===== src/rtl/conv_frame_ctrl_if.sv =====
// conv_frame_ctrl_if: geometry, stream handshake, border masks and status of the convolution frame controller
interface conv_frame_ctrl_if #(
    parameter int KERNEL_DIAMETER_N = 5,
    parameter int IMG_W_MAX = 1920,
    parameter int IMG_H_MAX = 1080
);
    localparam int R = (KERNEL_DIAMETER_N - 1) / 2;
    localparam int X_W = $clog2(IMG_W_MAX + 1);
    localparam int Y_W = $clog2(IMG_H_MAX + 1);
    logic [X_W-1:0] cfg_width;
    logic [Y_W-1:0] cfg_height;
    logic s_tvalid, s_tuser, s_tlast, s_tready;
    logic m_tready, adv, pad, m_tvalid, m_tuser, m_tlast;
    logic [R-1:0] top_mask, bot_mask, lft_mask, rgt_mask;
    logic busy, err_cfg, err_sync;
    modport master(
        output cfg_width, cfg_height, s_tvalid, s_tuser, s_tlast, m_tready,
        input s_tready, adv, pad, m_tvalid, m_tuser, m_tlast,
        input top_mask, bot_mask, lft_mask, rgt_mask, busy, err_cfg, err_sync
    );
    modport slave(
        input cfg_width, cfg_height, s_tvalid, s_tuser, s_tlast, m_tready,
        output s_tready, adv, pad, m_tvalid, m_tuser, m_tlast,
        output top_mask, bot_mask, lft_mask, rgt_mask, busy, err_cfg, err_sync
    );
endinterface


===== src/rtl/conv_frame_ctrl.sv =====
// conv_frame_ctrl: frame scheduler for the streaming convolution datapath (fill, paired run, padded drain, border masks)
module conv_frame_ctrl #(
    parameter int KERNEL_DIAMETER_N = 5,
    parameter int IMG_W_MAX = 1920,
    parameter int IMG_H_MAX = 1080
) (
    input logic clk,
    input logic arst,
    conv_frame_ctrl_if.slave bus
);
    localparam int R = (KERNEL_DIAMETER_N - 1) / 2;
    localparam int X_W = $clog2(IMG_W_MAX + 1);
    localparam int Y_W = $clog2(IMG_H_MAX + 1);
    typedef enum logic [1:0] {IDLE, FILL, RUN, DRAIN} state_t;
    state_t state;
    logic [X_W-1:0] w, ix, ox;
    logic [Y_W-1:0] h, iy, oy;
    logic legal, ready, valid, advance, in_acc, out_hs, sof, ix_last, ox_last;
    logic [R-1:0] top, bot, lft, rgt;
    assign legal = 32'(bus.cfg_width) >= KERNEL_DIAMETER_N && 32'(bus.cfg_width) <= IMG_W_MAX &&
                   32'(bus.cfg_height) >= KERNEL_DIAMETER_N && 32'(bus.cfg_height) <= IMG_H_MAX;
    assign ready = state == IDLE || state == FILL || (state == RUN && bus.m_tready);
    assign valid = state == RUN ? bus.s_tvalid : state == DRAIN;
    assign in_acc = bus.s_tvalid && ready;
    assign out_hs = valid && bus.m_tready;
    assign sof = state == IDLE && in_acc && bus.s_tuser && legal;
    assign advance = sof || (state == FILL && bus.s_tvalid) || (state == RUN && out_hs) || (state == DRAIN && bus.m_tready);
    assign ix_last = ix == w - X_W'(1);
    assign ox_last = ox == w - X_W'(1);
    // everything is forced low while reset is held, even the IDLE-state ready
    assign bus.s_tready = !arst && ready;
    assign bus.adv = !arst && advance;
    assign bus.pad = !arst && state == DRAIN;
    assign bus.m_tvalid = !arst && valid;
    assign bus.m_tuser = !arst && valid && ox == '0 && oy == '0;
    assign bus.m_tlast = !arst && valid && ox_last;
    assign bus.busy = !arst && state != IDLE;
    assign bus.err_cfg = !arst && state == IDLE && in_acc && bus.s_tuser && !legal;
    assign bus.err_sync = !arst && (state == FILL || state == RUN) && in_acc && (bus.s_tlast != ix_last || bus.s_tuser);
    assign bus.top_mask = arst ? '0 : top;
    assign bus.bot_mask = arst ? '0 : bot;
    assign bus.lft_mask = arst ? '0 : lft;
    assign bus.rgt_mask = arst ? '0 : rgt;
    // border masks decoded from the output position of the window centre
    always_comb begin
        top = '0;
        bot = '0;
        lft = '0;
        rgt = '0;
        for (int i = 0; i < R; i++) begin
            top[i] = 32'(oy) < i + 1;
            bot[i] = 32'(oy) + i + 1 >= 32'(h);
            lft[i] = 32'(ox) < i + 1;
            rgt[i] = 32'(ox) + i + 1 >= 32'(w);
        end
    end
    // frame schedule and position counters; the lag of R*W+R beats ends at input (x=R-1, y=R)
    always_ff @(posedge clk or posedge arst) begin
        if (arst) begin
            state <= IDLE;
            w <= '0;
            h <= '0;
            ix <= '0;
            iy <= '0;
            ox <= '0;
            oy <= '0;
        end else begin
            case (state)
                IDLE: if (sof) begin
                    state <= FILL;
                    w <= bus.cfg_width;
                    h <= bus.cfg_height;
                    ix <= X_W'(1);
                    iy <= '0;
                    ox <= '0;
                    oy <= '0;
                end
                FILL, RUN: begin
                    if (in_acc) begin
                        ix <= ix_last ? '0 : ix + X_W'(1);
                        iy <= iy + Y_W'(ix_last);
                    end
                    if (out_hs) begin
                        ox <= ox_last ? '0 : ox + X_W'(1);
                        oy <= oy + Y_W'(ox_last);
                    end
                    if (state == FILL && in_acc && 32'(ix) == R - 1 && 32'(iy) == R) state <= RUN;
                    if (state == RUN && in_acc && ix_last && iy == h - Y_W'(1)) state <= DRAIN;
                end
                DRAIN: if (out_hs) begin
                    if (ox_last && oy == h - Y_W'(1)) begin
                        state <= IDLE;
                        ox <= '0;
                        oy <= '0;
                    end else begin
                        ox <= ox_last ? '0 : ox + X_W'(1);
                        oy <= oy + Y_W'(ox_last);
                    end
                end
            endcase
        end
    end
endmodule


===== src/flat_wrapper.sv =====
// flat-port wrapper written by rule: the top's interface ports become plain ports
module conv_frame_ctrl_flat 
#(
    parameter int KERNEL_DIAMETER_N = 5,
    parameter int IMG_W_MAX = 1920,
    parameter int IMG_H_MAX = 1080
)
  (clk, arst, bus_cfg_width, bus_cfg_height, bus_s_tvalid, bus_s_tuser, bus_s_tlast, bus_m_tready, bus_s_tready, bus_adv, bus_pad, bus_m_tvalid, bus_m_tuser, bus_m_tlast, bus_top_mask, bus_bot_mask, bus_lft_mask, bus_rgt_mask, bus_busy, bus_err_cfg, bus_err_sync);
  conv_frame_ctrl_if #(.KERNEL_DIAMETER_N(KERNEL_DIAMETER_N), .IMG_W_MAX(IMG_W_MAX), .IMG_H_MAX(IMG_H_MAX)) bus_i ();
  input logic clk;
  input logic arst;
  input wire logic [$bits(bus_i.cfg_width)-1:0] bus_cfg_width;
  input wire logic [$bits(bus_i.cfg_height)-1:0] bus_cfg_height;
  input wire logic [$bits(bus_i.s_tvalid)-1:0] bus_s_tvalid;
  input wire logic [$bits(bus_i.s_tuser)-1:0] bus_s_tuser;
  input wire logic [$bits(bus_i.s_tlast)-1:0] bus_s_tlast;
  input wire logic [$bits(bus_i.m_tready)-1:0] bus_m_tready;
  output wire logic [$bits(bus_i.s_tready)-1:0] bus_s_tready;
  output wire logic [$bits(bus_i.adv)-1:0] bus_adv;
  output wire logic [$bits(bus_i.pad)-1:0] bus_pad;
  output wire logic [$bits(bus_i.m_tvalid)-1:0] bus_m_tvalid;
  output wire logic [$bits(bus_i.m_tuser)-1:0] bus_m_tuser;
  output wire logic [$bits(bus_i.m_tlast)-1:0] bus_m_tlast;
  output wire logic [$bits(bus_i.top_mask)-1:0] bus_top_mask;
  output wire logic [$bits(bus_i.bot_mask)-1:0] bus_bot_mask;
  output wire logic [$bits(bus_i.lft_mask)-1:0] bus_lft_mask;
  output wire logic [$bits(bus_i.rgt_mask)-1:0] bus_rgt_mask;
  output wire logic [$bits(bus_i.busy)-1:0] bus_busy;
  output wire logic [$bits(bus_i.err_cfg)-1:0] bus_err_cfg;
  output wire logic [$bits(bus_i.err_sync)-1:0] bus_err_sync;
  assign bus_i.cfg_width = bus_cfg_width;
  assign bus_i.cfg_height = bus_cfg_height;
  assign bus_i.s_tvalid = bus_s_tvalid;
  assign bus_i.s_tuser = bus_s_tuser;
  assign bus_i.s_tlast = bus_s_tlast;
  assign bus_i.m_tready = bus_m_tready;
  assign bus_s_tready = bus_i.s_tready;
  assign bus_adv = bus_i.adv;
  assign bus_pad = bus_i.pad;
  assign bus_m_tvalid = bus_i.m_tvalid;
  assign bus_m_tuser = bus_i.m_tuser;
  assign bus_m_tlast = bus_i.m_tlast;
  assign bus_top_mask = bus_i.top_mask;
  assign bus_bot_mask = bus_i.bot_mask;
  assign bus_lft_mask = bus_i.lft_mask;
  assign bus_rgt_mask = bus_i.rgt_mask;
  assign bus_busy = bus_i.busy;
  assign bus_err_cfg = bus_i.err_cfg;
  assign bus_err_sync = bus_i.err_sync;
  conv_frame_ctrl #(.KERNEL_DIAMETER_N(KERNEL_DIAMETER_N), .IMG_W_MAX(IMG_W_MAX), .IMG_H_MAX(IMG_H_MAX)) u_core (.clk(clk), .arst(arst), .bus(bus_i));
endmodule

===== config.mk =====
export PLATFORM = asap7
export DESIGN_NAME = conv_frame_ctrl_flat
export DESIGN_NICKNAME = d
export VERILOG_FILES = /design/src/rtl/conv_frame_ctrl_if.sv /design/src/rtl/conv_frame_ctrl.sv /design/src/flat_wrapper.sv
export SDC_FILE = /design/constraint.sdc
export NUM_CORES = 1
export LEC_CHECK = 0
export BUFFER_PORTS_ARGS = -buffer_cell BUFx2_ASAP7_75t_R
export CORE_ASPECT_RATIO = 1.1
export CORE_MARGIN = 2
export CORE_UTILIZATION = 29
export CORNER = BC
export DETAILED_ROUTE_END_ITERATION = 8
export GPL_TIMING_DRIVEN = 1
export HOLD_SLACK_MARGIN = 15.0
export SYNTH_ARGS = -nofsm -noshare
export SYNTH_HDL_FRONTEND = slang
export SYNTH_SLANG_ARGS = --single-unit

===== constraint.sdc =====
# times in ps, capacitances in fF
create_clock -name clk -period 700 [get_ports clk]
set_input_delay 210 -clock clk [delete_from_list [all_inputs] [get_ports clk]]
set_output_delay 210 -clock clk [all_outputs]
set_load 2 [all_outputs]

===== asap7_excerpts/config.mk =====
# Some lines of asap7/config.mk
# A value set with ?= is a default, which the design's own settings replace.
export DONT_USE_CELLS          = *x1p*_ASAP7* *xp*_ASAP7*
export DONT_USE_CELLS          += SDF* ICG*
export PLACE_DENSITY ?= 0.60
export MIN_ROUTING_LAYER       ?= M2
export MIN_CLK_ROUTING_LAYER   ?= M4
export MAX_ROUTING_LAYER       ?= M7

===== asap7_excerpts/tech.lef =====
# Some lines of asap7/lef/asap7_tech_1x_201209.lef
LAYER M2
  TYPE ROUTING ;
  DIRECTION HORIZONTAL ;
  WIDTH 0.018 ;
  PITCH 0.045 0.036 ;
END M2
LAYER M3
  TYPE ROUTING ;
  DIRECTION VERTICAL ;
  PITCH 0.036 ;
  WIDTH 0.018 ;
END M3
LAYER M4
  TYPE ROUTING ;
  DIRECTION HORIZONTAL ;
  PITCH 0.048 ;
  WIDTH 0.024 ;
END M4
LAYER M5
  TYPE ROUTING ;
  DIRECTION VERTICAL ;
  PITCH 0.048 ;
  WIDTH 0.024 ;
END M5
LAYER M6
  TYPE ROUTING ;
  DIRECTION HORIZONTAL ;
  PITCH 0.064 ;
  WIDTH 0.032 ;
END M6
LAYER M7
  TYPE ROUTING ;
  DIRECTION VERTICAL ;
  PITCH 0.064 ;
  WIDTH 0.032 ;
  TYPE ROUTING ;
  DIRECTION VERTICAL ;
END M7
# Some lines of asap7/lef/asap7sc7p5t_28_R_1x_220121a.lef
SITE asap7sc7p5t
  CLASS CORE ;
  SIZE 0.054 BY 0.270 ;
END asap7sc7p5t

===== asap7_excerpts/setRC.tcl =====
# Some lines of asap7/setRC.tcl
# kohm/um and fF/um, for estimates until the routed wires are extracted.
set_layer_rc -layer M2 -resistance 4.62311E-02 -capacitance 1.84542E-01
set_layer_rc -layer M3 -resistance 3.63251E-02 -capacitance 1.53955E-01
set_layer_rc -layer M4 -resistance 2.03083E-02 -capacitance 1.89434E-01
set_layer_rc -layer M5 -resistance 1.93005E-02 -capacitance 1.71593E-01
set_layer_rc -layer M6 -resistance 1.18619E-02 -capacitance 1.76146E-01
set_layer_rc -layer M7 -resistance 1.25311E-02 -capacitance 1.47030E-01
set_wire_rc -signal -resistance 3.23151E-02 -capacitance 1.73323E-01
set_wire_rc -clock -resistance 5.13971E-02 -capacitance 1.44549E-01

===== asap7_excerpts/cells.lib =====
/* Excerpt of the cell library that the flow read, with its values unchanged. It holds, for a
   selection of cell families, the type with the most total area after synthesis of run 1. It also
   covers part of the worst setup path after synthesis of run 1. Delay tables are given for some
   arcs of that path, cut to the rows and columns near its slews and loads. Of an arc's conditions,
   only those that set its delay on the path are kept. The other tables are samples, cut to their
   first index points. All files have the units and conditions of the first. Everything else is left
   out. */
/* asap7/lib/NLDM/asap7sc7p5t_AO_RVT_FF_nldm_211120.lib.gz */
library (asap7sc7p5t_AO_RVT_FF_nldm_211120) {
  delay_model : table_lookup;
  capacitive_load_unit (1,ff);
  leakage_power_unit : "1pW";
  time_unit : "1ps";
  voltage_unit : "1V";
  nom_temperature : 0;
  nom_voltage : 0.77;
  operating_conditions (PVT_0P77V_0C) {
    process : 1;
    temperature : 0;
    voltage : 0.77;
  }
  lu_table_template (delay_template_7x7_x1) {
    variable_1 : input_net_transition;
    variable_2 : total_output_net_capacitance;
  }
  cell (AO222x2_ASAP7_75t_R) {
    area : 0.17496;
    pin (Y) {
      direction : output;
      function : "(A1 * A2) + (B1 * B2) + (C1 * C2)";
      timing () {
        related_pin : "C2";
        timing_sense : positive_unate;
        timing_type : combinational;
        when : "(A1 * !A2 * B1 * !B2 * C1)";
        cell_fall (delay_template_7x7_x1) {
          index_1 ("5, 10");
          index_2 ("1.44, 2.88");
          values ( \
            "29.0092, 32.1566", \
            "30.2779, 33.4223" \
          );
        }
      }
    }
    pin (A1) {
      direction : input;
      capacitance : 0.612009;
      rise_capacitance : 0.604263;
      fall_capacitance : 0.612009;
    }
    pin (A2) {
      direction : input;
      capacitance : 0.577875;
      rise_capacitance : 0.577875;
      fall_capacitance : 0.577731;
    }
    pin (B1) {
      direction : input;
      capacitance : 0.608173;
      rise_capacitance : 0.601094;
      fall_capacitance : 0.608173;
    }
    pin (B2) {
      direction : input;
      capacitance : 0.561761;
      rise_capacitance : 0.561761;
      fall_capacitance : 0.56087;
    }
    pin (C1) {
      direction : input;
      capacitance : 0.652363;
      rise_capacitance : 0.652363;
      fall_capacitance : 0.652259;
    }
    pin (C2) {
      direction : input;
      capacitance : 0.609353;
      rise_capacitance : 0.609353;
      fall_capacitance : 0.602179;
    }
  }
}
/* asap7/lib/NLDM/asap7sc7p5t_SIMPLE_RVT_FF_nldm_211120.lib.gz */
library (asap7sc7p5t_SIMPLE_RVT_FF_nldm_250407) {
  lu_table_template (delay_template_7x7) {
    variable_1 : input_net_transition;
    variable_2 : total_output_net_capacitance;
  }
  power_lut_template (power_template_7x7) {
    variable_1 : input_transition_time;
    variable_2 : total_output_net_capacitance;
  }
  cell (AND2x2_ASAP7_75t_R) {
    area : 0.08748;
    pin (Y) {
      direction : output;
      function : "(A * B)";
      timing () {
        related_pin : "B";
        timing_sense : positive_unate;
        timing_type : combinational;
        cell_rise (delay_template_7x7) {
          index_1 ("5, 10");
          index_2 ("1.44, 2.88, 5.76");
          values ( \
            "14.5526, 17.064, 21.3821", \
            "16.0074, 18.5079, 22.8394" \
          );
        }
      }
    }
    pin (A) {
      direction : input;
      capacitance : 0.565527;
      rise_capacitance : 0.565527;
      fall_capacitance : 0.554236;
    }
    pin (B) {
      direction : input;
      capacitance : 0.577011;
      rise_capacitance : 0.576139;
      fall_capacitance : 0.577011;
    }
  }
  cell (NAND2x1_ASAP7_75t_R) {
    area : 0.08748;
    cell_leakage_power : 73.0228;
    leakage_power () {
      value : 73.0228;
    }
    pin (Y) {
      direction : output;
      function : "(!A) + (!B)";
      timing () {
        related_pin : "A";
        timing_sense : negative_unate;
        timing_type : combinational;
        cell_rise (delay_template_7x7) {
          index_1 ("10, 20, 40, 80");
          index_2 ("2.88, 5.76, 11.52");
          values ( \
            "15.3268, 23.0008, 38.2052", \
            "18.764, 26.4519, 41.6977", \
            "24.8797, 33.49, 48.736", \
            "33.6571, 44.9163, 62.784" \
          );
        }
      }
    }
    pin (A) {
      direction : input;
      capacitance : 1.07898;
      rise_capacitance : 1.07898;
      fall_capacitance : 1.04531;
    }
    pin (B) {
      direction : input;
      capacitance : 1.08055;
      rise_capacitance : 1.07894;
      fall_capacitance : 1.08055;
    }
  }
  cell (OR4x1_ASAP7_75t_R) {
    area : 0.10206;
    pin (Y) {
      direction : output;
      function : "(A) + (B) + (C) + (D)";
      timing () {
        related_pin : "D";
        timing_sense : positive_unate;
        timing_type : combinational;
        cell_fall (delay_template_7x7) {
          index_1 ("5, 10, 20, 40");
          index_2 ("0.72, 1.44");
          values ( \
            "25.4774, 28.3551", \
            "26.2724, 29.148", \
            "27.7786, 30.6621", \
            "30.1552, 33.0999" \
          );
        }
      }
    }
    pin (A) {
      direction : input;
      capacitance : 0.65693;
      rise_capacitance : 0.65693;
      fall_capacitance : 0.65538;
    }
    pin (B) {
      direction : input;
      capacitance : 0.613645;
      rise_capacitance : 0.602144;
      fall_capacitance : 0.613645;
    }
    pin (C) {
      direction : input;
      capacitance : 0.612334;
      rise_capacitance : 0.599666;
      fall_capacitance : 0.612334;
    }
    pin (D) {
      direction : input;
      capacitance : 0.630443;
      rise_capacitance : 0.61667;
      fall_capacitance : 0.630443;
    }
  }
  cell (XNOR2x2_ASAP7_75t_R) {
    area : 0.16038;
    cell_leakage_power : 154.365;
    leakage_power () {
      value : 154.365;
    }
    pin (Y) {
      direction : output;
      function : "(A * B) + (!A * !B)";
      internal_power () {
        related_pin : "B";
        rise_power (power_template_7x7) {
          index_1 ("5, 10");
          index_2 ("1.44, 2.88, 5.76");
          values ( \
            "1.28126, 1.30148, 1.31864", \
            "1.26902, 1.28803, 1.30624" \
          );
        }
      }
    }
    pin (A) {
      direction : input;
      capacitance : 1.08224;
      rise_capacitance : 1.07583;
      fall_capacitance : 1.08224;
    }
    pin (B) {
      direction : input;
      capacitance : 1.01434;
      rise_capacitance : 1.01434;
      fall_capacitance : 0.918217;
    }
  }
}
/* asap7/lib/NLDM/asap7sc7p5t_SEQ_RVT_FF_nldm_220123.lib */
library (asap7sc7p5t_SEQ_RVT_FF_nldm_220123) {
  power_lut_template (passive_power_template_7x1) {
    variable_1 : input_transition_time;
  }
  cell (DFFASRHQNx1_ASAP7_75t_R) {
    area : 0.37908;
    leakage_power () {
      value : 190.671;
    }
    pin (QN) {
      direction : output;
      function : "IQN";
    }
    pin (CLK) {
      direction : input;
      capacitance : 0.503152;
      rise_capacitance : 0.503152;
      fall_capacitance : 0.502958;
      internal_power () {
        when : "(!D * !RESETN * !SETN * !QN)";
        rise_power (passive_power_template_7x1) {
          index_1 ("5, 10");
          values ( \
            "0.3345, 0.32966" \
          );
        }
      }
    }
    pin (D) {
      direction : input;
      capacitance : 0.623429;
      rise_capacitance : 0.623429;
      fall_capacitance : 0.620511;
    }
    pin (RESETN) {
      direction : input;
      capacitance : 0.802909;
      rise_capacitance : 0.802909;
      fall_capacitance : 0.800303;
    }
    pin (SETN) {
      direction : input;
      capacitance : 1.16446;
      rise_capacitance : 1.16211;
      fall_capacitance : 1.16446;
    }
    ff (IQN,IQNN) {
      clear : "!SETN";
      clocked_on : "CLK";
      next_state : "!D";
      preset : "!RESETN";
    }
  }
}

# == Word level (Yosys, flattened, before mapping) ==
# Index checks and enable logic that the tools add are counted.
# W data, S select, Z words.
# totals
elab_cells,125
regBits,68
out_inout_bits,17
input_bits,28
# op_classes
mux,27
n_lt_le_gt_ge,12
reduce_logical,53
eq_ne,16
n_addsub,10
# ops
cell,count
$mux W11,12
$ge A32 B11 Y1,3
$pmux W11 S3,2
$add A32 B1 Y32 const B,2
$eq A11 B11 Y1,4
$pmux W11 S2,2
$logic_and A1 B1 Y1,34
$add A11 B1 Y12 const B,2
$add A11 B1 Y11,2
$add A11 B1 Y11 const B,2
$ge A11 B3 Y1 const B,2
$le A11 B11 Y1 const B,2
$logic_not A11 Y1,2
$lt A11 B1 Y1 const B,2
$lt A11 B2 Y1 const B,2
$sub A11 B1 Y11 const B,2
$mux W2,9
$ge A12 B11 Y1,1
$eq A11 B1 Y1 const B,1
$eq A11 B2 Y1 const B,1
$ne A2 B1 Y1 const B,4
$logic_or A1 B1 Y1,7
$pmux W2 S3,1
$reduce_and A3 Y1,2
other kinds (12),15

# == Longest topological paths before layout ==
# Gate-level depths: netlist of run 1.
# depth
depth_word,11
mapped_depth,12
depth_no_buf,8

# == Least setup slack after synthesis of run 1 ==
# Ideal clock, no wire load.
# synth_timing
path_kind,input-to-output
from,input bus_cfg_width[6]
to,output bus_adv
t_required_ps,490.0
path_buffers,0
arrival_time_ps,379.4
stages,7
path_slack_ps,110.6
cell_sequence,OR4x1 OR4x1 AO222x2 OR3x1 NAND2x1 AO21x1 AND2x2
# synth_via
elab_chain_len,9
elab_cells_between_ends,10
cone_classes,order compare (2); reduce/logical (8)
# synth_rtl
item,line_no,rtl
from (decl),flat_wrapper.sv:12,input wire logic [$bits(bus_i.cfg_width)-1:0] bus_cfg_width;
$ge A11 B3 Y1 or $le A11 B11 Y1 (tied branches),conv_frame_ctrl.sv:20,assign legal = 32'(bus.cfg_width) >= KERNEL_DIAMETER_N && 32'(bus.cfg_width) <= IMG_W_MAX &&
$logic_and A1 B1 Y1 * (2 in series),conv_frame_ctrl.sv:20,
$logic_and A1 B1 Y1 *,conv_frame_ctrl.sv:21,32'(bus.cfg_height) >= KERNEL_DIAMETER_N && 32'(bus.cfg_height) <= IMG_H_MAX;
$logic_and A1 B1 Y1 *,conv_frame_ctrl.sv:26,assign sof = state == IDLE && in_acc && bus.s_tuser && legal;
$logic_or A1 B1 Y1 * (3 in series),conv_frame_ctrl.sv:27,assign advance = sof || (state == FILL && bus.s_tvalid) || (state == RUN && out_hs) || (state == DRAIN && bus. ...
$logic_and A1 B1 Y1 *,conv_frame_ctrl.sv:32,assign bus.adv = !arst && advance;
to (decl),flat_wrapper.sv:19,output wire logic [$bits(bus_i.adv)-1:0] bus_adv;
# Every way passes the cells marked *; elsewhere a longest branch is shown, timed or not.

# == Final worst setup path of run 1 ==
# Same ends and word-level chain as after synthesis.

# == Use of the excerpt's cells after synthesis of run 1 ==
# synth_cell_usage
cell_type,count,area_um2
DFFASRHQNx1,68,25.777
XNOR2x2,55,8.821
NAND2x1,49,4.287
AND2x2,44,3.849
OR4x1,22,2.245
AO222x2,4,0.700
types not in the excerpt (36),515,51.059
total,757,96.738

# == Cell delays on the worst setup path before layout of run 1 ==
# Ideal clock, no wire load.
# synth_launch
path_kind,input-to-output
port_arrival_ps,210.0
# synth_path_arcs
cell_type,arc,edges,input_transition_ps,load_cap_fF,arc_delay_ps
OR4x1,D to Y,fall to fall,0.0,1.19,26.6
OR4x1,D to Y,fall to fall,12.4,0.60,26.2
AO222x2,C2 to Y,fall to fall,9.3,2.37,32.1
OR3x1,C to Y,fall to fall,13.8,4.52,32.3
NAND2x1,A to Y,fall to rise,26.6,3.14,21.5
AO21x1,B to Y,rise to rise,27.2,0.58,14.5
AND2x2,B to Y,rise to rise,7.3,2.00,16.2
# synth_capture
arrival_time_ps,379.4
t_required_ps,490.0
path_slack_ps,110.6

==> results of run 1 <==
## routing by layer
layer | GRT usage, % | vias to the layer above | wire, µm
M5 | 1.03 | 3 | 41
M7 | 0 | - | 0
M3 | 11.0 | 344 | 1100
M4 | 1.35 | 24 | 160
M2 | 12.5 | 4112 | 903
M1 | - | 2719 | -
M6 | 0 | 2 | 3
## area by class of cell
cell class | count | area (µm²)
tie | 68 | 2.97
timing repair buffer | 48 | 3.62
tap | 140 | 4.08
clock inverter | 5 | 0.423
fill | 1596 | 224
inverter | 61 | 2.68
sequential | 68 | 25.8
clock buffer | 11 | 1.27
multi-input combinational | 563 | 63.1
## report_power, final
part / internal (mW) / total [mW] / switching (mW)
sequential: 0.208 / 0.362 / 0.154
clock: 0.0478 / 0.109 / 0.0611
combinational: 0.356 / 0.568 / 0.212
## logic make-up (layout without fill, tap and decap cells)
family                     count (synthesis)  in the layout  synth area share [%]
other                                      1             68                0.0452
xor gates and xnor gates                  85             85                  14.1
and+or+nand+nor                          292            292                  28.8
adders and majority gates                  8              8                  1.09
DFF                                       68             68                  26.6
buffers and inverters                    125            125                  8.03
AOI/OAI and AO/OA                        178            178                  21.3
## worst reg2reg max path: cells and delay by family, from the launching register on
family / cells / stage delay (ps)
DFF: 1 / 87
and+or+nand+nor: 5 / 216
xor gates and xnor gates: 3 / 76
## flip-flops by register name (all words and copies together), names as in the netlist
register      count
u_core.ix        11
u_core.h         11
u_core.oy        11
u_core.ox        11
u_core.state      2
u_core.w         11
u_core.iy        11
## path summary, 6_finish.rpt
kind / startpoint / end / slack [ps] / cells past startpoint
max reg2reg: u_core.w[1] / u_core.oy[3] / 310 / 8
min: u_core.ox[10] / u_core.ox[10] / 49 / 1
min reg2reg: u_core.ox[10] / u_core.ox[10] / 49 / 1
max: bus_cfg_width[6] / bus_adv / 75 / 9
min in group asynchronous: arst / u_core.oy[9] / 187 / 2
max in group asynchronous: arst / u_core.w[1] / 444 / 3
## per-stage QoR
step | total power, mW | cell area (µm²) | cells | utilization, %
finish | 1.04 | 104 | 964 | 31.7
global placement | 0.930 | 102 | 948 | 31.2
floorplan | 0.900 | 99.7 | 824 | -
global route | 1.08 | 104 | 964 | 31.7
detailed placement | 0.933 | 102 | 948 | 31.2
CTS | 1.04 | 104 | 964 | 31.7
## placed cells by master (no fill, tap or decap), types with 22 or more instances in the layout
| cell type | instances |
|---|---|
| BUFx2_ASAP7_75t_R | 44 |
| INVx1_ASAP7_75t_R | 60 |
| AND3x1_ASAP7_75t_R | 30 |
| AND2x2_ASAP7_75t_R | 44 |
| OA21x2_ASAP7_75t_R | 42 |
| AND4x1_ASAP7_75t_R | 24 |
| DFFASRHQNx1_ASAP7_75t_R | 68 |
| AO21x1_ASAP7_75t_R | 46 |
| OR3x1_ASAP7_75t_R | 43 |
| XNOR2x2_ASAP7_75t_R | 55 |
| XOR2x2_ASAP7_75t_R | 28 |
| NOR2x1_ASAP7_75t_R | 30 |
| TIEHIx1_ASAP7_75t_R | 68 |
| OR4x1_ASAP7_75t_R | 22 |
| NAND2x1_ASAP7_75t_R | 49 |
==> results summary, run 1 <==
The number of max-slew violations in the final report came out at 0. The area growth from synthesis to final layout came out at 7.48%. The number of hold-repair buffers added at the cts stage came out at 0. The synthesized instance count came out at 757. In this design, the largest share of critical-path delay is due to simple AND/OR/NAND/NOR gates. The clock insertion delay at the later pin of the skew report came out at 49 ps. The quantity of gates resized following cts came out at 0. The largest fanout of any net on the critical path is 4. The largest total area in the synthesized netlist belongs to DFFASRHQNx1_ASAP7_75t_R. By area the synthesized netlist is led by DFFASRHQNx1_ASAP7_75t_R (27%), XNOR2x2_ASAP7_75t_R (9.1%), XOR2x2_ASAP7_75t_R (4.6%). The detailed placer's ending HPWL is 1690 µm.

The worst setup path is launched from an input pin. In the synthesized netlist the async set-or-reset flop fraction comes to 100%. The starting density of the core came out at 29.5%. The number of optimization iterations in the first detailed-route pass is 4. Once detail routing completed, the nets flagged for antenna violations numbered 0. The count of max-cap constraint violations is 0. Pin placement for this block handled 45 I/O pins. The die outline width came out at 21.4 µm. Setup violations remaining at the end of the flow were counted as 0. Dividing the detail-routed wire length by the instance count gives 2.29 µm. The final wirelength came out at 2210 µm. The fmax is 1600 MHz. The pre-CTS worst setup slack is 80.4 ps.

The leading cell type by number of instances after synthesis is DFFASRHQNx1_ASAP7_75t_R. The die height came out at 23.2 µm. The worst supply voltage drop on vdd came out at 0.00175 V. In this run the cell area of the synthesized design comes to 96.7 µm². The die covers 496 µm².

The area of the core came out at 328 µm². The global-route wire length before repair is 3440 µm. Among all flip-flop cells after synthesis, the most frequent one is DFFASRHQNx1_ASAP7_75t_R. The combined buffer and inverter count along the critical path came out at 2. For the worst setup path, the data arrival time is 415 ps.

After synthesis, the most frequently instantiated cells are DFFASRHQNx1_ASAP7_75t_R (68), INVx1_ASAP7_75t_R (61), XNOR2x2_ASAP7_75t_R (55). The minimum setup slack in the final design came out at 75.4 ps. The global placer's final weighted congestion came out at 0.548. For the worst setup path, the data required time is 490 ps. STA classifies the critical path endpoint as an output pin.

The site row count is 70. Counting the buffers created by CTS gives 9. The clock passes through at most 2 buffers. The total global-route track usage came out at 5.34%. The TritonCTS clock tree is done. The number of clock sinks is 68.

For this run, the number of Yosys warnings is 1. The post-synthesis register bit count came out at 68. The routed layout has 7204 vias. The total power per unit cell area came out at 9990 nW/µm².

The via count of the first global-routing pass came out at 6438. The type of the tightest min-delay check is reg2reg. The slew at the pin with the worst max-slew slack came out at 139 ps. In this run the clock root is driven by a BUFx4_ASAP7_75t_R. Summed over all layers, the global routing overflow is 0. The total number of nets in the final design came out at 847. The critical path goes through BUFx2 > OR4x1 > OR4x1 > AO222x2 > OR3x1 > NAND2x1 > AO21x1 > AND2x2 > BUFx2. The count of final hold-check violations is 0. The count of unique library cells instantiated by Yosys came out at 42. The biggest cell delay along the critical path is 36 ps. The maximum clock skew at final layout came out at 3.60 ps.

The share of the synthesized area in the top cell type is 26.6%. The total DRC errors in the routed layout came out at 0. The critical path is of the in2out type. Among all stages on the critical path, the largest delay is contributed by AO222x2_ASAP7_75t_R. Sequential cells were found to cover 26.6% of the synthesized design area.

In the routed layout, each cell is associated on average with a via count of 7.47. The post-CTS setup buffer count came out at 0. The final sum of negative setup slack came out at 0 ps. The relative slew slack is 56.4%. Summed over all cells, the static leakage comes to 61.1 nW.

The average instance in the mapped netlist occupies 0.128 µm². Counting I/O delays and the setup requirement, the final critical path takes 625 ps. Entering global routing, the biggest net connects 60 pins. The H-tree level count came out at 3. During placement, the flow inserted port buffers numbering 44.

The final cycle utilization of the critical path came out at 89.2%. The final hold slack is 48.5 ps. The post-route netlist has 36.2% of its cells at a drive strength greater than 1.

The clock-pin slew on the worst setup and hold paths came out at 18 ps. For this block, the initial DRC count from the detailed router was 204. Setup repair after global routing left no endpoint under its margin.

The count of inserted antenna diode cells came out at 0. The flow ran to the end, and the final reports show no timing, DRC or antenna violations.
No activity file was read; power rests on OpenSTA's default activity.
==> inputs of run 2 (changes only) <==
--- a/config.mk
+++ b/config.mk
@@ -15,2 +15,3 @@
 export HOLD_SLACK_MARGIN = 15.0
+export MAX_ROUTING_LAYER = M5
 export SYNTH_ARGS = -nofsm -noshare
==> constraint.sdc (replaced) <==
# times in ps, capacitances in fF
create_clock -name clk -period 700 [get_ports clk]
set_input_delay 35 -clock clk [delete_from_list [all_inputs] [get_ports clk]]
set_output_delay 35 -clock clk [all_outputs]
set_load 2 [all_outputs]
==> results summary, run 2 (same netlist as run 1, synthesis figures left out) <==
The total congestion overflow after global routing was 0 (unchanged). The total global-route track usage was 6.97% (was 5.34%). The end point of the most critical hold path is u_core.iy[3] (was u_core.ox[10]). The total design power came out at 1.04 mW (about the same). The relative slew slack is 46.2% (was 56.4%).

The total area of multi-input combinational cells is 63.1 µm² (unchanged). The data required time at the worst endpoint came to 665 ps (was 490 ps). The detailed placer's ending HPWL is 1660 µm (was 1690 µm). The internal power consumption came to 618 µW (was 611 µW). The total number of nets in the final design is 888 (was 847). The clock network power share came to 10.0% (was 10.5%). The cell leakage power came out at 62.7 nW (was 61.1 nW). The family with the most delay on the worst path is simple AND/OR/NAND/NOR gates (unchanged).

Cell-by-cell trace of the critical path: AND5x2 > XNOR2x2 > XNOR2x2 > OR5x1 > OR4x1 > XNOR2x2 > OA211x2 > BUFx2 (was BUFx2 > OR4x1 > OR4x1 > AO222x2 > OR3x1 > NAND2x1 > AO21x1 > AND2x2 > BUFx2). The slew at the pin with the worst max-slew slack is 172 ps (was 139 ps). The biggest cell delay along the critical path came to 87 ps (was 36 ps).

The post-CTS setup buffer count is 0 (unchanged). The worst reg-to-reg setup slack is 308 ps (was 310 ps). The site row count came out at 70 (unchanged). The total DRC errors in the routed layout came to 0 (unchanged). The power share of the combinational group came out at 55.2% (was 54.7%). The data arrival time at the worst-slack endpoint came out at 398 ps (was 415 ps). The final period demand of the worst path came out at 433 ps (was 625 ps). The area of the core came out at 328 µm² (unchanged). The H-tree level count is 3 (unchanged). The kind of start point of the critical path was a register (was input pin). The cell at the root of the clock tree is BUFx4_ASAP7_75t_R (unchanged). The count of inserted antenna diode cells came out at 0 (unchanged). The worst reg2reg path startpoint is u_core.w[1] (unchanged). The starting density of the core is 29.5% (unchanged). The number of max-slew violations in the final report came out at 0 (unchanged). The die height is 23.2 µm (unchanged). The category of the worst setup path capture point is an output pin (unchanged). The TritonCTS clock tree is done (unchanged). The final wirelength is 2230 µm (was 2210 µm). The final sum of negative setup slack is 0 ps (unchanged).

The largest fanout of any net on the critical path came out at 16 (was 4). The number of filler instances in the final layout is 1605 (was 1596). Result of the run: completed (unchanged).

Among the stages of the critical path, the cell type that occurs most often is XNOR2x2_ASAP7_75t_R. The maximum clock skew at final layout came out at 3.21 ps (was 3.60 ps). The startpoint of the worst hold path is bus_s_tvalid (was u_core.ox[10]).

RSZ-0062 raised after global routing: no (unchanged). The die outline width is 21.4 µm (unchanged). The final number of setup-violating endpoints came out at 0 (unchanged). The number of instances on the worst hold path came to 3 (was 1).

The worst supply voltage drop on vdd is 0.00173 V (was 0.00175 V). The sequential cell area in the final layout is 25.8 µm² (unchanged). The category of the most critical setup path is reg2out (was in2out). The clock-pin slew on the worst setup and hold paths was 17 ps (was 18 ps). The post-route antenna net violation count is 0 (unchanged). The switching share of power was 40.5% (was 41.2%). The power share of the sequential group is 34.8% (about the same). The DRC violation total after the first TritonRoute iteration is 157 (was 204). The area growth from synthesis to final layout is 10.3% (was 7.48%). The fmax is 2310 MHz (was 1600 MHz).

The number of buffer cells added on primary ports is 44 (unchanged). Most frequent cells in the layout: BUFx2_ASAP7_75t_R (89), DFFASRHQNx1_ASAP7_75t_R (68), TIEHIx1_ASAP7_75t_R (68) (was DFFASRHQNx1_ASAP7_75t_R (68), TIEHIx1_ASAP7_75t_R (68), INVx1_ASAP7_75t_R (60)). The final cycle utilization of the critical path came out at 61.9% (was 89.2%). The maximum buffer depth of the clock tree came out at 2 (unchanged). The number of optimization iterations in the first detailed-route pass came out at 4 (unchanged). The depth of the worst register-to-register path is 8 (unchanged).

The clock buffer count from CTS is 9 (unchanged). Leaving out fill and tap cells, the most frequent cell in the layout is BUFx2_ASAP7_75t_R. The global placer's final weighted congestion is 0.638 (was 0.548). The count of max-cap constraint violations was 0 (unchanged). The global-route wire length before repair came out at 3440 µm (about the same). The count of final hold-check violations came out at 0 (unchanged).

The combined buffer and inverter count along the critical path is 1 (was 2). The share of layout cells above drive strength 1 was 39.0% (was 36.2%). The number of ports placed on the die boundary came to 45 (unchanged). The mean number of vias per cell came to 7.27 (was 7.47). The total vias in the final route is 7292 (was 7204). The clock insertion delay at the later pin of the skew report is 49 ps (about the same).

The beginning of the critical path is u_core.w[1] (was bus_cfg_width[6]). The type of the tightest min-delay check was in2reg (was reg2reg). The overall die area was 496 µm² (unchanged). The via count of the first global-routing pass came to 6487 (was 6438).

The net switching power came out at 421 µW (was 428 µW). The number of clock sinks was 68 (unchanged). The end of the worst register-to-register path was u_core.oy[3] (unchanged). The total power per unit cell area is 9730 nW/µm² (was 9990 nW/µm²). The average wire length per cell after detail routing is 2.23 µm (was 2.29 µm).

The slowest stage cell on the critical path was DFFASRHQNx1_ASAP7_75t_R (was AO222x2_ASAP7_75t_R). The largest net degree at the start of global routing is 54 (was 60).
run 2: worst max path at each step:
stage                    to  slack (ps)  cells after the start
6_report       bus_err_sync         267                      8
2_1_floorplan  u_core.iy[5]         396                     10
3_3_place_gp   u_core.iy[9]         305                     10
5_1_grt        bus_err_sync         259                      8
3_5_place_dp   u_core.iy[9]         302                     10
4_1_cts        bus_err_sync         269                      8
run 2: repair_timing:
item	4_1_cts	5_1_grt
hold buffers	42	1
hold endpoints to repair	22	1
resized for setup	0	0
run 2: area by class of cell:
cell class | instances | area share [%]
clock buffers | 13 | 1.38
clock inverters | 1 | 0.0820
inverters | 61 | 2.51
multi-input cells | 563 | 59.2
flip-flops and latches | 68 | 24.1
well taps | 140 | 3.82
tie cells | 68 | 2.79
repair buffers | 89 | 6.11
run 2: through the flow:
step	worst slack (ps)	cell area (µm²)	instances	hold slack, ps	util (%)
3_3_place_gp	305	102	946	49.2	31.1
6_report	267	107	1003	17.8	32.6
5_1_grt	259	107	1003	15.5	32.6
4_1_cts	269	107	1002	15.5	32.6
3_5_place_dp	302	102	946	49.2	31.1
2_1_floorplan	396	99.7	824	37.9	-
run 2: per-layer routing:
layer | global-route usage, % | wire, µm
M2 | 12.5 | 938
M5 | 1.00 | 44
M3 | 10.7 | 1070
M4 | 1.74 | 182
M7 | - | 0
M6 | - | 0
run 2: worst min-delay path: cells and delay by family:
family / cells / cell delay [ps]
compound gates: 2 / 25
buf+inv: 1 / 18
run 2: power by group through the flow:
stage                     registers [mW]  logic (mW)  clock network [mW]
after detailed placement           0.365       0.565                   0
after floorplan                    0.248       0.652                   0
final                              0.362       0.573               0.104
after CTS                          0.362       0.572               0.107
after global placement             0.365       0.564                   0
after global routing               0.370       0.595               0.111
